==> config.mk <==
export PLATFORM = ihp-sg13g2
export DESIGN_NAME = phase_sequencer_flat
export DESIGN_NICKNAME = d
export VERILOG_FILES = /design/src/rtl/phase_sequencer_pkg.sv /design/src/rtl/phase_sequencer_if.sv /design/src/rtl/phase_sequencer_prescaler.sv /design/src/rtl/phase_sequencer.sv /design/src/flat_wrapper.sv
export SDC_FILE = /design/constraint.sdc
export NUM_CORES = 1
export LEC_CHECK = 0
export BUFFER_PORTS_ARGS = -buffer_cell sg13g2_buf_2
export CAP_MARGIN = 20
export CORE_ASPECT_RATIO = 1.4
export CORE_MARGIN = 24
export CORE_UTILIZATION = 45
export CTS_BUF_LIST = sg13g2_buf_4 sg13g2_buf_8 sg13g2_buf_16
export DETAILED_ROUTE_END_ITERATION = 6
export PLACE_DENSITY = 0.72
export SLEW_MARGIN = 10
export SYNTH_ARGS = -nofsm -noshare
export SYNTH_HDL_FRONTEND = slang
export SYNTH_HIERARCHICAL = 1
export SYNTH_SLANG_ARGS = --single-unit
export TNS_END_PERCENT = 20
==> constraint.sdc <==
create_clock -name clk -period 4 [get_ports clk]
set_clock_uncertainty 0.1 [all_clocks]
set_input_delay 0.2 -clock clk [delete_from_list [all_inputs] [get_ports clk]]
set_output_delay 0.2 -clock clk [all_outputs]
set_load 0.02 [all_outputs]
==> src/rtl/phase_sequencer_pkg.sv <==
// traffic_pkg: shared interval type, width helper and lamp vector type for the phase sequencer
package traffic_pkg;
  typedef enum logic [1:0] {GREEN, YELLOW, ALL_RED} interval_t;
  typedef logic [3:0] lamp_t;
  function automatic int tick_w(input int n);
    return n > 1 ? $clog2(n) : 1;
  endfunction
endpackage

==> src/rtl/phase_sequencer_if.sv <==
// phase_sequencer_if: sensor inputs and lamp/status outputs of the phase sequencer
// master drives actuated/car_det/ped_btn; slave drives lamps, countdown, phase_idx, sec_tick
interface phase_sequencer_if import traffic_pkg::*; #(
  parameter int NUM_PHASES = 4,
  parameter int TIMER_W = 7
);
  localparam int PW = tick_w(NUM_PHASES);
  logic actuated;
  logic [NUM_PHASES-1:0] car_det, ped_btn, green, yellow, red, walk, hand;
  logic [TIMER_W-1:0] countdown;
  logic [PW-1:0] phase_idx;
  logic sec_tick;
  modport master(
    output actuated, car_det, ped_btn,
    input green, yellow, red, walk, hand, countdown, phase_idx, sec_tick
  );
  modport slave(
    input actuated, car_det, ped_btn,
    output green, yellow, red, walk, hand, countdown, phase_idx, sec_tick
  );
endinterface

==> src/rtl/phase_sequencer_prescaler.sv <==
// sec_prescaler: divides clk by CLK_HZ into a one-cycle seconds tick
// clk, rst_n (async active-low) in; o_sec_tick out, high on the cycle the counter wraps
module sec_prescaler import traffic_pkg::*; #(
  parameter int CLK_HZ = 1000
) (
  input  logic clk,
  input  logic rst_n,
  output logic o_sec_tick
);
  localparam int W = tick_w(CLK_HZ);
  localparam logic [W-1:0] LAST = W'(CLK_HZ - 1);
  logic [W-1:0] r_cnt;
  assign o_sec_tick = r_cnt == LAST;
  always_ff @(posedge clk or negedge rst_n)
    if (!rst_n) r_cnt <= '0;
    else r_cnt <= o_sec_tick ? '0 : r_cnt + 1'b1;
endmodule

==> src/rtl/phase_sequencer.sv <==
// phase_sequencer: N-phase signal controller with clearance intervals, demand latching, skip and rest-in-green
// clk, rst_n (async active-low); bus (slave): actuated/car_det/ped_btn in; lamps, walk/hand, countdown, phase_idx, sec_tick out
module phase_sequencer import traffic_pkg::*; #(
  parameter int NUM_PHASES = 4,
  parameter int CLK_HZ = 1000,
  parameter int TIMER_W = 7,
  parameter int LONG_GREEN = 120,
  parameter int SHORT_GREEN = 60,
  parameter logic [NUM_PHASES-1:0] SHORT_MASK = 4'b1010,
  parameter logic [NUM_PHASES-1:0] WALK_MASK = 4'b0101,
  parameter int YELLOW_TIME = 4,
  parameter int ALLRED_TIME = 2,
  parameter int DEMAND_CUT = 30,
  parameter int PED_CLEAR = 10
) (
  input logic clk,
  input logic rst_n,
  phase_sequencer_if.slave bus
);
  localparam int PW = tick_w(NUM_PHASES);
  interval_t r_state, w_state;
  logic [PW-1:0] r_phase, w_phase, r_idx;
  logic [TIMER_W-1:0] r_rem, w_rem, r_cd, w_cd;
  logic [NUM_PHASES-1:0] r_demand, w_demand, w_act, w_other, w_enter;
  logic [NUM_PHASES-1:0] w_green, w_yellow, w_walk, r_green, r_yellow, r_red, r_walk;
  logic w_tick, w_rest, r_tick;
  // first demanded phase strictly after cur (wrapping to cur itself last); plain successor otherwise
  function automatic logic [PW-1:0] next_phase(
    input logic [PW-1:0] cur,
    input logic [NUM_PHASES-1:0] dem,
    input logic act
  );
    logic [PW-1:0] sel, j;
    sel = PW'((int'(cur) + 1) % NUM_PHASES);
    for (int k = NUM_PHASES; k >= 1; k--) begin
      j = PW'((int'(cur) + k) % NUM_PHASES);
      if (act && dem[j]) sel = j;
    end
    return sel;
  endfunction
  sec_prescaler #(.CLK_HZ(CLK_HZ)) u_pre (.clk(clk), .rst_n(rst_n), .o_sec_tick(w_tick));
  always_comb begin
    w_act = NUM_PHASES'(1) << r_phase;
    w_other = r_demand & ~w_act;
    w_rest = bus.actuated && !(|w_other);
    w_state = r_state;
    w_phase = r_phase;
    w_rem = r_rem;
    if (r_state == GREEN && |w_other && r_rem > TIMER_W'(DEMAND_CUT)) w_rem = TIMER_W'(DEMAND_CUT);
    else if (w_tick && r_rem != '0) w_rem = r_rem - 1'b1;
    else if (w_tick && r_state == GREEN) begin
      w_state = w_rest ? GREEN : YELLOW;
      w_rem = w_rest ? r_rem : TIMER_W'(YELLOW_TIME);
    end else if (w_tick && r_state == YELLOW) begin
      w_state = ALL_RED;
      w_rem = TIMER_W'(ALLRED_TIME);
    end else if (w_tick) begin
      w_state = GREEN;
      w_phase = next_phase(r_phase, r_demand, bus.actuated);
      w_rem = SHORT_MASK[w_phase] ? TIMER_W'(SHORT_GREEN) : TIMER_W'(LONG_GREEN);
    end
    // entering green clears that phase's demand even if it is being requested this very cycle
    w_enter = (r_state == ALL_RED && w_state == GREEN) ? NUM_PHASES'(1) << w_phase : '0;
    w_demand = (r_demand | ((bus.car_det | (bus.ped_btn & WALK_MASK)) & ~(r_state == GREEN ? w_act : '0))) & ~w_enter;
    w_green = r_state == GREEN ? w_act : '0;
    w_yellow = r_state == YELLOW ? w_act : '0;
    w_walk = (r_state == GREEN && r_rem > TIMER_W'(PED_CLEAR)) ? (w_act & WALK_MASK) : '0;
    w_cd = (r_state == GREEN && |(w_act & WALK_MASK)) ? r_rem : '0;
  end
  always_ff @(posedge clk or negedge rst_n)
    if (!rst_n) begin
      r_state <= ALL_RED;
      r_phase <= PW'(NUM_PHASES - 1);
      r_rem <= TIMER_W'(ALLRED_TIME);
      r_demand <= '0;
      r_green <= '0;
      r_yellow <= '0;
      r_red <= '1;
      r_walk <= '0;
      r_cd <= '0;
      r_idx <= PW'(NUM_PHASES - 1);
      r_tick <= 1'b0;
    end else begin
      r_state <= w_state;
      r_phase <= w_phase;
      r_rem <= w_rem;
      r_demand <= w_demand;
      r_green <= w_green;
      r_yellow <= w_yellow;
      r_red <= ~(w_green | w_yellow);
      r_walk <= w_walk;
      r_cd <= w_cd;
      r_idx <= r_phase;
      r_tick <= w_tick;
    end
  assign bus.green = r_green;
  assign bus.yellow = r_yellow;
  assign bus.red = r_red;
  assign bus.walk = r_walk;
  assign bus.hand = ~r_walk;
  assign bus.countdown = r_cd;
  assign bus.phase_idx = r_idx;
  assign bus.sec_tick = r_tick;
endmodule

==> src/flat_wrapper.sv <==
// flat-port wrapper written by rule: the top's interface ports become plain ports
module phase_sequencer_flat import traffic_pkg::*;
#(
  parameter int NUM_PHASES = 4,
  parameter int CLK_HZ = 1000,
  parameter int TIMER_W = 7,
  parameter int LONG_GREEN = 120,
  parameter int SHORT_GREEN = 60,
  parameter logic [NUM_PHASES-1:0] SHORT_MASK = 4'b1010,
  parameter logic [NUM_PHASES-1:0] WALK_MASK = 4'b0101,
  parameter int YELLOW_TIME = 4,
  parameter int ALLRED_TIME = 2,
  parameter int DEMAND_CUT = 30,
  parameter int PED_CLEAR = 10
)
  (clk, rst_n, bus_actuated, bus_car_det, bus_ped_btn, bus_green, bus_yellow, bus_red, bus_walk, bus_hand, bus_countdown, bus_phase_idx, bus_sec_tick);
  phase_sequencer_if #(.NUM_PHASES(NUM_PHASES), .TIMER_W(TIMER_W)) bus_i ();
  input logic clk;
  input logic rst_n;
  input wire logic [$bits(bus_i.actuated)-1:0] bus_actuated;
  input wire logic [$bits(bus_i.car_det)-1:0] bus_car_det;
  input wire logic [$bits(bus_i.ped_btn)-1:0] bus_ped_btn;
  output wire logic [$bits(bus_i.green)-1:0] bus_green;
  output wire logic [$bits(bus_i.yellow)-1:0] bus_yellow;
  output wire logic [$bits(bus_i.red)-1:0] bus_red;
  output wire logic [$bits(bus_i.walk)-1:0] bus_walk;
  output wire logic [$bits(bus_i.hand)-1:0] bus_hand;
  output wire logic [$bits(bus_i.countdown)-1:0] bus_countdown;
  output wire logic [$bits(bus_i.phase_idx)-1:0] bus_phase_idx;
  output wire logic [$bits(bus_i.sec_tick)-1:0] bus_sec_tick;
  assign bus_i.actuated = bus_actuated;
  assign bus_i.car_det = bus_car_det;
  assign bus_i.ped_btn = bus_ped_btn;
  assign bus_green = bus_i.green;
  assign bus_yellow = bus_i.yellow;
  assign bus_red = bus_i.red;
  assign bus_walk = bus_i.walk;
  assign bus_hand = bus_i.hand;
  assign bus_countdown = bus_i.countdown;
  assign bus_phase_idx = bus_i.phase_idx;
  assign bus_sec_tick = bus_i.sec_tick;
  phase_sequencer #(.NUM_PHASES(NUM_PHASES), .CLK_HZ(CLK_HZ), .TIMER_W(TIMER_W), .LONG_GREEN(LONG_GREEN), .SHORT_GREEN(SHORT_GREEN), .SHORT_MASK(SHORT_MASK), .WALK_MASK(WALK_MASK), .YELLOW_TIME(YELLOW_TIME), .ALLRED_TIME(ALLRED_TIME), .DEMAND_CUT(DEMAND_CUT), .PED_CLEAR(PED_CLEAR)) u_core (.clk(clk), .rst_n(rst_n), .bus(bus_i));
endmodule
==> out/qor.yml, run 1 <==
outcome:
  status: "completed"
global_route:
  grt_pass1_wl_mm: 13.27
  grt_use_total: 0.05223
  grt_max_degree: 9
  grt_pass1_vias: 2101
  grt-ovfl-total: 0
  antenna_found_initial: 0
route:
  detailedRoute.firstIterationViolations: 243
  drt.antenna.violating_nets: 0
  viasPerCell: 6.165
  vias: 2127
  drc_errors: 0
  wl_per_cell_um: 23.31
  wirelength_mm: 8.041
  drt-pass1-iter-count: 4
yosys:
  synth-seq-area-share: 0.5254
  synth_top_cell_by_area: "dfrbpq_1"
  yosys.area_share.simple: 0.2856
  synth.most_common_cell: "dfrbpq_1"
  yosys_warnings: 5
  syn-cell-area_mm2: 0.004569
  ys_seq_elements: 49
  synthFlopType: "dfrbpq_1"
  synth-compound-area-share: 0.1064
  yosys-top-cells-count: "dfrbpq_1 (49), nor2_1 (25), o21ai_1 (24)"
  yosysUniqueCellTypes: 34
  syn_area_per_cell_um2: 15.86
  synthXorXnorAreaFrac: 0.01271
  synth_top_cell_area_share: 0.5254
  synthMuxAreaShare: 0.007943
  postSynthCellCount: 288
  yosys-top-cells-area: "dfrbpq_1 (53%), o21ai_1 (4.8%), nor2_1 (4.0%)"
  synth_comb_area_leader: "simple AND/OR/NAND/NOR gates"
die:
  io_pins: 41
  n_tap_cell: 0
  die_y_um: 167.2
  core_area_mm2: 0.009634
  die_area_mm2: 0.02227
  start_util: 0.4742
  die_w_um: 133.2
  core.rowCount: 30
sta:
  fanout_violations: 0
  slew_violations: 0
  post-route-period-util: 0.5447
  timing.hold.ws_ns: 0.05136
  clock.fmax_mhz: 458.9
  tns_ns: 0
  hold_violations: 0
  rsz0062_at_grt: "false"
  tightest_slew_ns: 0.4032
  fin_ws_ns: 1.821
  setup_violations: 0
  relSlewSlack: 0.8392
  fin_crit_ns: 2.179
clock_tree:
  htreeDepth: 3
  cts-root-buf: "buf_4"
  numCtsBuffers: 9
  clock_sinks: 49
  clock_latency_ns: 0.23
  clkTransAtPathRegs_ns: 0.05
  ctsResizeCount: 0
  hold_buffers: 0
  cts.path.max_buffers: 2
  cts_setup_buffers: 0
  cts_tree: "done"
finish:
  fill_cells: 561
  layout.nets: 351
  final_cell_count_no_fill: 345
  drive_above_1_share: 0.1507
  insertedDiodeCount: 0
  area_growth_pct: 10.96
setup_path:
  critPathLaunchType: "flip-flop"
  path_max_fanout: 7
  cp-end-kind: "flip-flop"
  reg2reg_depth: 8
  crit_arrival_ns: 2.17
  critical_path_required_ns: 3.99
  setup.worst_path.class: "flip-flop to flip-flop"
place:
  place_inst: 329
  place.gp.congestion: 0.4999
  port_buffers: 34
  dpl_worst_slack_ns: 1.882
  hpwl_mm: 6.381
worst_hold_path:
  hold-path-cell-count: 3
  hold_class: "primary input to flip-flop"
job:
  cap_violations: 0
power:
  ir_drop_uv: 711.9
  p_per_area_mw_per_mm2: 167.2
  p_leak_nw: 304.5
==> cell usage in the layout (no fill, tap or decap), types with 15 or more instances in the layout <==
| cell type | count |
|---|---|
| a21oi_1 | 15 |
| and2_1 | 18 |
| buf_1 | 20 |
| buf_2 | 34 |
| dfrbpq_1 | 49 |
| inv_1 | 30 |
| nand2_1 | 15 |
| nor2_1 | 25 |
| nor2b_1 | 15 |
| nor3_1 | 16 |
| o21ai_1 | 24 |
==> through the flow <==
step,util,instance area (um2),power (W)
finish,0.5262,5069,0.0008477
global route,0.5262,5069,0.0008733
CTS,0.5262,5069,0.0008528
detailed placement,0.5087,4901,0.0006649
global placement,0.5087,4901,0.0006646
floorplan,-,4583,0.0006552
==> critical path, cell delays in order, from the launching register on <==
cell,delay [ns]
dfrbpq_1,0.24
nand4_1,0.38
nor4_2,0.26
nor2b_2,0.23
nand4_1,0.37
nor2b_2,0.15
a22oi_1,0.15
nand2b_1,0.12
o21ai_1,0.05
==> registers in the layout, summed over array words and instances, names as in the netlist <==
| register | count |
|---|---|
| u_core/bus.red | 4 |
| u_core/bus.green | 4 |
| u_core/bus.countdown | 7 |
| u_core/r_state | 2 |
| u_core/r_rem | 7 |
| u_core/bus.walk | 2 |
| u_core/bus.yellow | 4 |
| u_core/bus.sec_tick | 1 |
| u_core/bus.phase_idx | 2 |
| u_core/r_demand | 4 |
| u_core/r_phase | 2 |
| u_core/u_pre/r_cnt | 10 |
==> per-layer routing <==
metal	routed length [um]	up-vias	global-route usage
Metal1	-	1108	-
Metal2	4617	959	0.1463
Metal3	3135	60	0.06975
Metal4	287	0	0.001424
Metal5	0	-	0
==> cell families (layout without fill, tap and decap cells) <==
family | Yosys count | in the layout
compound gates | 50 | 50
xor+xnor | 4 | 4
buf+inv | 39 | 94
flops | 49 | 49
mux | 2 | 2
other cells | 2 | 4
simple gates | 142 | 142
==> worst paths after layout <==
kind | startpoint | end | slack (ns)
setup / recovery | u_core/u_pre/r_cnt[5] | u_core/r_rem[6] | 1.82
hold / removal | bus_car_det[1] | u_core/r_demand[1] | 0.05
setup reg to reg | u_core/u_pre/r_cnt[5] | u_core/r_rem[6] | 1.82
hold reg to reg | u_core/u_pre/r_cnt[2] | u_core/u_pre/r_cnt[2] | 0.21
max in group asynchronous | rst_n | u_core/u_pre/r_cnt[3] | 2.99
min in group asynchronous | rst_n | u_core/r_demand[3] | 0.07
==> power by group <==
group / switching [W] / internal [W]
Sequential: 0.0000000000000000000576 / 0.000642
Clock: 0.000103 / 0.0000881
Combinational: 0.0000102 / 0.00000466
==> layout make-up <==
cell class / instances / area, um2 / share of cell area
repair buffers: 54 / 453.6 / 0.08948
multi-input cells: 198 / 1885 / 0.3719
tie cells: 4 / 29.03 / 0.005727
flip-flops and latches: 49 / 2400 / 0.4735
inverters: 24 / 132.5 / 0.02613
clock buffers: 9 / 130.6 / 0.02577
clock inverters: 7 / 38.10 / 0.007516
Power figures use the tool's default switching activity.
==> run 2, diff against run 1 <==
==> constraint.sdc (replaced) <==
create_clock -name clk -period 2.2 [get_ports clk]
set_clock_uncertainty 0.1 [all_clocks]
set_input_delay 0.11 -clock clk [delete_from_list [all_inputs] [get_ports clk]]
set_output_delay 0.11 -clock clk [all_outputs]
set_load 0.02 [all_outputs]
==> run 2 against run 1 <==
Compared with the run above: non-clock buffer count increased by 4; register-to-register slack got worse by 1.4 ns; via count decreased by 1.4%; fmax increased by 26%; final cell count increased by 1.2%; clock power increased by 83%; first-iteration DRC count decreased by 51%; total power increased by 82%; combinational power increased by 110%; design area increased by 1.1%; setup slack got worse by 1.4 ns; largest cell class unchanged; sequential cell count unchanged; highest routed layer unchanged.
==> out/qor.yml, run 2 (synthesis results as in run 1) <==
clock_tree:
  cts_setup_buffers: 0  # unchanged
  hold_buffers: 3  # was 0
  cts_tree: "done"  # unchanged
  clock_sinks: 49  # unchanged
  htreeDepth: 3  # unchanged
  numCtsBuffers: 9  # unchanged
  clkTransAtPathRegs_ns: 0.05  # about the same
  cts-root-buf: "buf_4"  # unchanged
  clock_latency_ns: 0.24  # was 0.23 ns
  cts.path.max_buffers: 2  # unchanged
  ctsResizeCount: 0  # unchanged
route:
  detailedRoute.firstIterationViolations: 120  # was 243
  wirelength_mm: 7.909  # was 8.041 mm
  drt-pass1-iter-count: 4  # unchanged
  wl_per_cell_um: 22.66  # was 23.31 um
  drc_errors: 0  # unchanged
  viasPerCell: 6.011  # was 6.165
  drt.antenna.violating_nets: 0  # unchanged
  vias: 2098  # was 2,127
sta:
  post-route-period-util: 0.7878  # was 0.5447
  fin_crit_ns: 1.733  # was 2.179 ns
  fanout_violations: 0  # unchanged
  relSlewSlack: 0.9017  # was 0.8392
  hold_violations: 0  # unchanged
  slew_violations: 0  # unchanged
  setup_violations: 0  # unchanged
  clock.fmax_mhz: 577.0  # was 458.9 MHz
  tns_ns: 0  # unchanged
  rsz0062_at_grt: "false"  # unchanged
  timing.hold.ws_ns: 0.05111  # was 0.05136 ns
  tightest_slew_ns: 0.2465  # was 0.4032 ns
setup_path:
  cp_slowest_cell: "dfrbpq_1"  # was nand4_1
  cp-end-kind: "flip-flop"  # unchanged
  path_max_fanout: 7  # unchanged
  critical_path_required_ns: 2.21  # was 3.99 ns
  crit_chain: "nand3_1 > nor4_2 > nor2b_2 > nand4_1 > buf_1 > nor2b_2 > a22oi_1 > nand2b_1 > o21ai_1"  # was nand4_1 > nor4_2 > nor2b_2 > nand4_1 > nor2b_2 > a22oi_1 > nand2b_1 > o21ai_1
  critPathMaxStageDelay_ns: 0.25  # was 0.38 ns
  cpMostUsedCell: "nor2b_2"
  setup.worst_path.class: "flip-flop to flip-flop"  # unchanged
  critPathLaunchType: "flip-flop"  # unchanged
  crit_arrival_ns: 1.74  # was 2.17 ns
finish:
  drive_above_1_share: 0.1519  # was 0.1507
  fill_cells: 566  # was 561
  insertedDiodeCount: 0  # unchanged
  layout.nets: 355  # was 351
  final_common_cell: "dfrbpq_1"  # unchanged
  regMostFlops: "u_core/u_pre/r_cnt"  # unchanged
  area_growth_pct: 12.23  # was 10.96%
  final_cell_mix: "dfrbpq_1 (49), buf_2 (35), inv_1 (30)"  # was dfrbpq_1 (49), buf_2 (34), inv_1 (30)
  largest_reg_flops: 10  # unchanged
power:
  pwr-share-seq: 0.754  # was 0.757
  p_sw_frac: 0.1348  # was 0.1334
  p_int_w: 0.001338  # was 0.0007343 W
  ir_drop_uv: 2069  # was 711.9 uV
  share_comb_of_total_power: 0.020  # was 0.018
  power_switching_w: 0.0002085  # was 0.0001131 W
  p_leak_nw: 300.0  # was 304.5 nW
  p_per_area_mw_per_mm2: 301.7  # was 167.2 mW/mm2
  power_frac_clock: 0.226  # about the same
worst_hold_path:
  hold_class: "primary input to flip-flop"  # unchanged
die:
  die_w_um: 133.2  # unchanged
  core_area_mm2: 0.009634  # unchanged
  core.rowCount: 30  # unchanged
  start_util: 0.4742  # unchanged
  n_tap_cell: 0  # unchanged
  die_area_mm2: 0.02227  # unchanged
  io_pins: 41  # unchanged
  die_y_um: 167.2  # unchanged
global_route:
  grt_use_total: 0.05017  # was 0.05223
  grt_max_degree: 9  # unchanged
  grt_pass1_vias: 1999  # was 2,101
  antenna_found_initial: 0  # unchanged
  grt-ovfl-total: 0  # unchanged
  grt_pass1_wl_mm: 12.69  # was 13.27 mm
place:
  hpwl_mm: 6.260  # was 6.381 mm
  place.gp.congestion: 0.5015  # was 0.4999
  port_buffers: 34  # unchanged
job:
  cap_violations: 0  # unchanged
outcome:
  status: "completed"  # unchanged
==> run 2: cell count changes in the layout (fill, tap and decap cells not counted) <==
| cell | change |
|---|---|
| buf_2 | +1 |
| dlygate4sd3_1 | +3 |
==> run 2: through the flow <==
step	total power, W	std cells	util	cell area (um2)	worst slack (ns)
final	0.001547	349	0.5322	5127	0.4668
after global placement	0.001209	330	0.5096	4910	0.5136
after CTS	0.001559	349	0.5322	5127	0.4807
after detailed placement	0.001209	330	0.5096	4910	0.5024
after global routing	0.001597	349	0.5322	5127	0.3046
after floorplan	0.001191	290	-	4583	0.4178
==> run 2: worst paths after layout <==
| check | start | to | slack [ns] | cells past startpoint |
|---|---|---|---|---|
| max | u_core/u_pre/r_cnt[6] | u_core/r_rem[6] | 0.47 | 9 |
| min | bus_ped_btn[2] | u_core/r_demand[2] | 0.05 | 5 |
| max reg2reg | u_core/u_pre/r_cnt[6] | u_core/r_rem[6] | 0.47 | 9 |
| min reg2reg | u_core/u_pre/r_cnt[1] | u_core/u_pre/r_cnt[1] | 0.20 | 1 |
| max in group asynchronous | rst_n | u_core/bus.countdown[1] | 0.99 | 5 |
| min in group asynchronous | rst_n | u_core/r_rem[2] | 0.36 | 2 |
==> run 2: per-layer routing <==
layer / routed length (um) / GRT usage / vias up
Metal2: 4617 / 0.1426 / 931
Metal5: 0 / 0 / -
Metal3: 3058 / 0.06640 / 44
Metal1: - / - / 1123
Metal4: 234 / 0 / 0
==> run 2: area by class of cell <==
type	instances	area [um2]	area share
clock buffer	9	130.6	0.02548
inverter	24	132.5	0.02583
multi-input combinational	198	1885	0.3677
tie	4	29.03	0.005662
sequential	49	2400	0.4682
timing repair buffer	58	511.7	0.09979
clock inverter	7	38.10	0.007431
==> run 2: power groups by stage <==
stage | Clock (W) | Combinational, W | Sequential [W]
final | 0.000350 | 0.0000306 | 0.00117
after global routing | 0.000399 | 0.0000339 | 0.00116
after CTS | 0.000362 | 0.0000307 | 0.00117
after detailed placement | 0 | 0.0000275 | 0.00118
after global placement | 0 | 0.0000271 | 0.00118
after floorplan | 0 | 0.00000857 | 0.00118
==> run 2: worst max-delay path, delay by kind of cell, from the launching register on <==
kind	cells	cell delay [ns]
simple gates	6	0.93
flops	1	0.25
buf+inv	1	0.15
compound gates	2	0.17
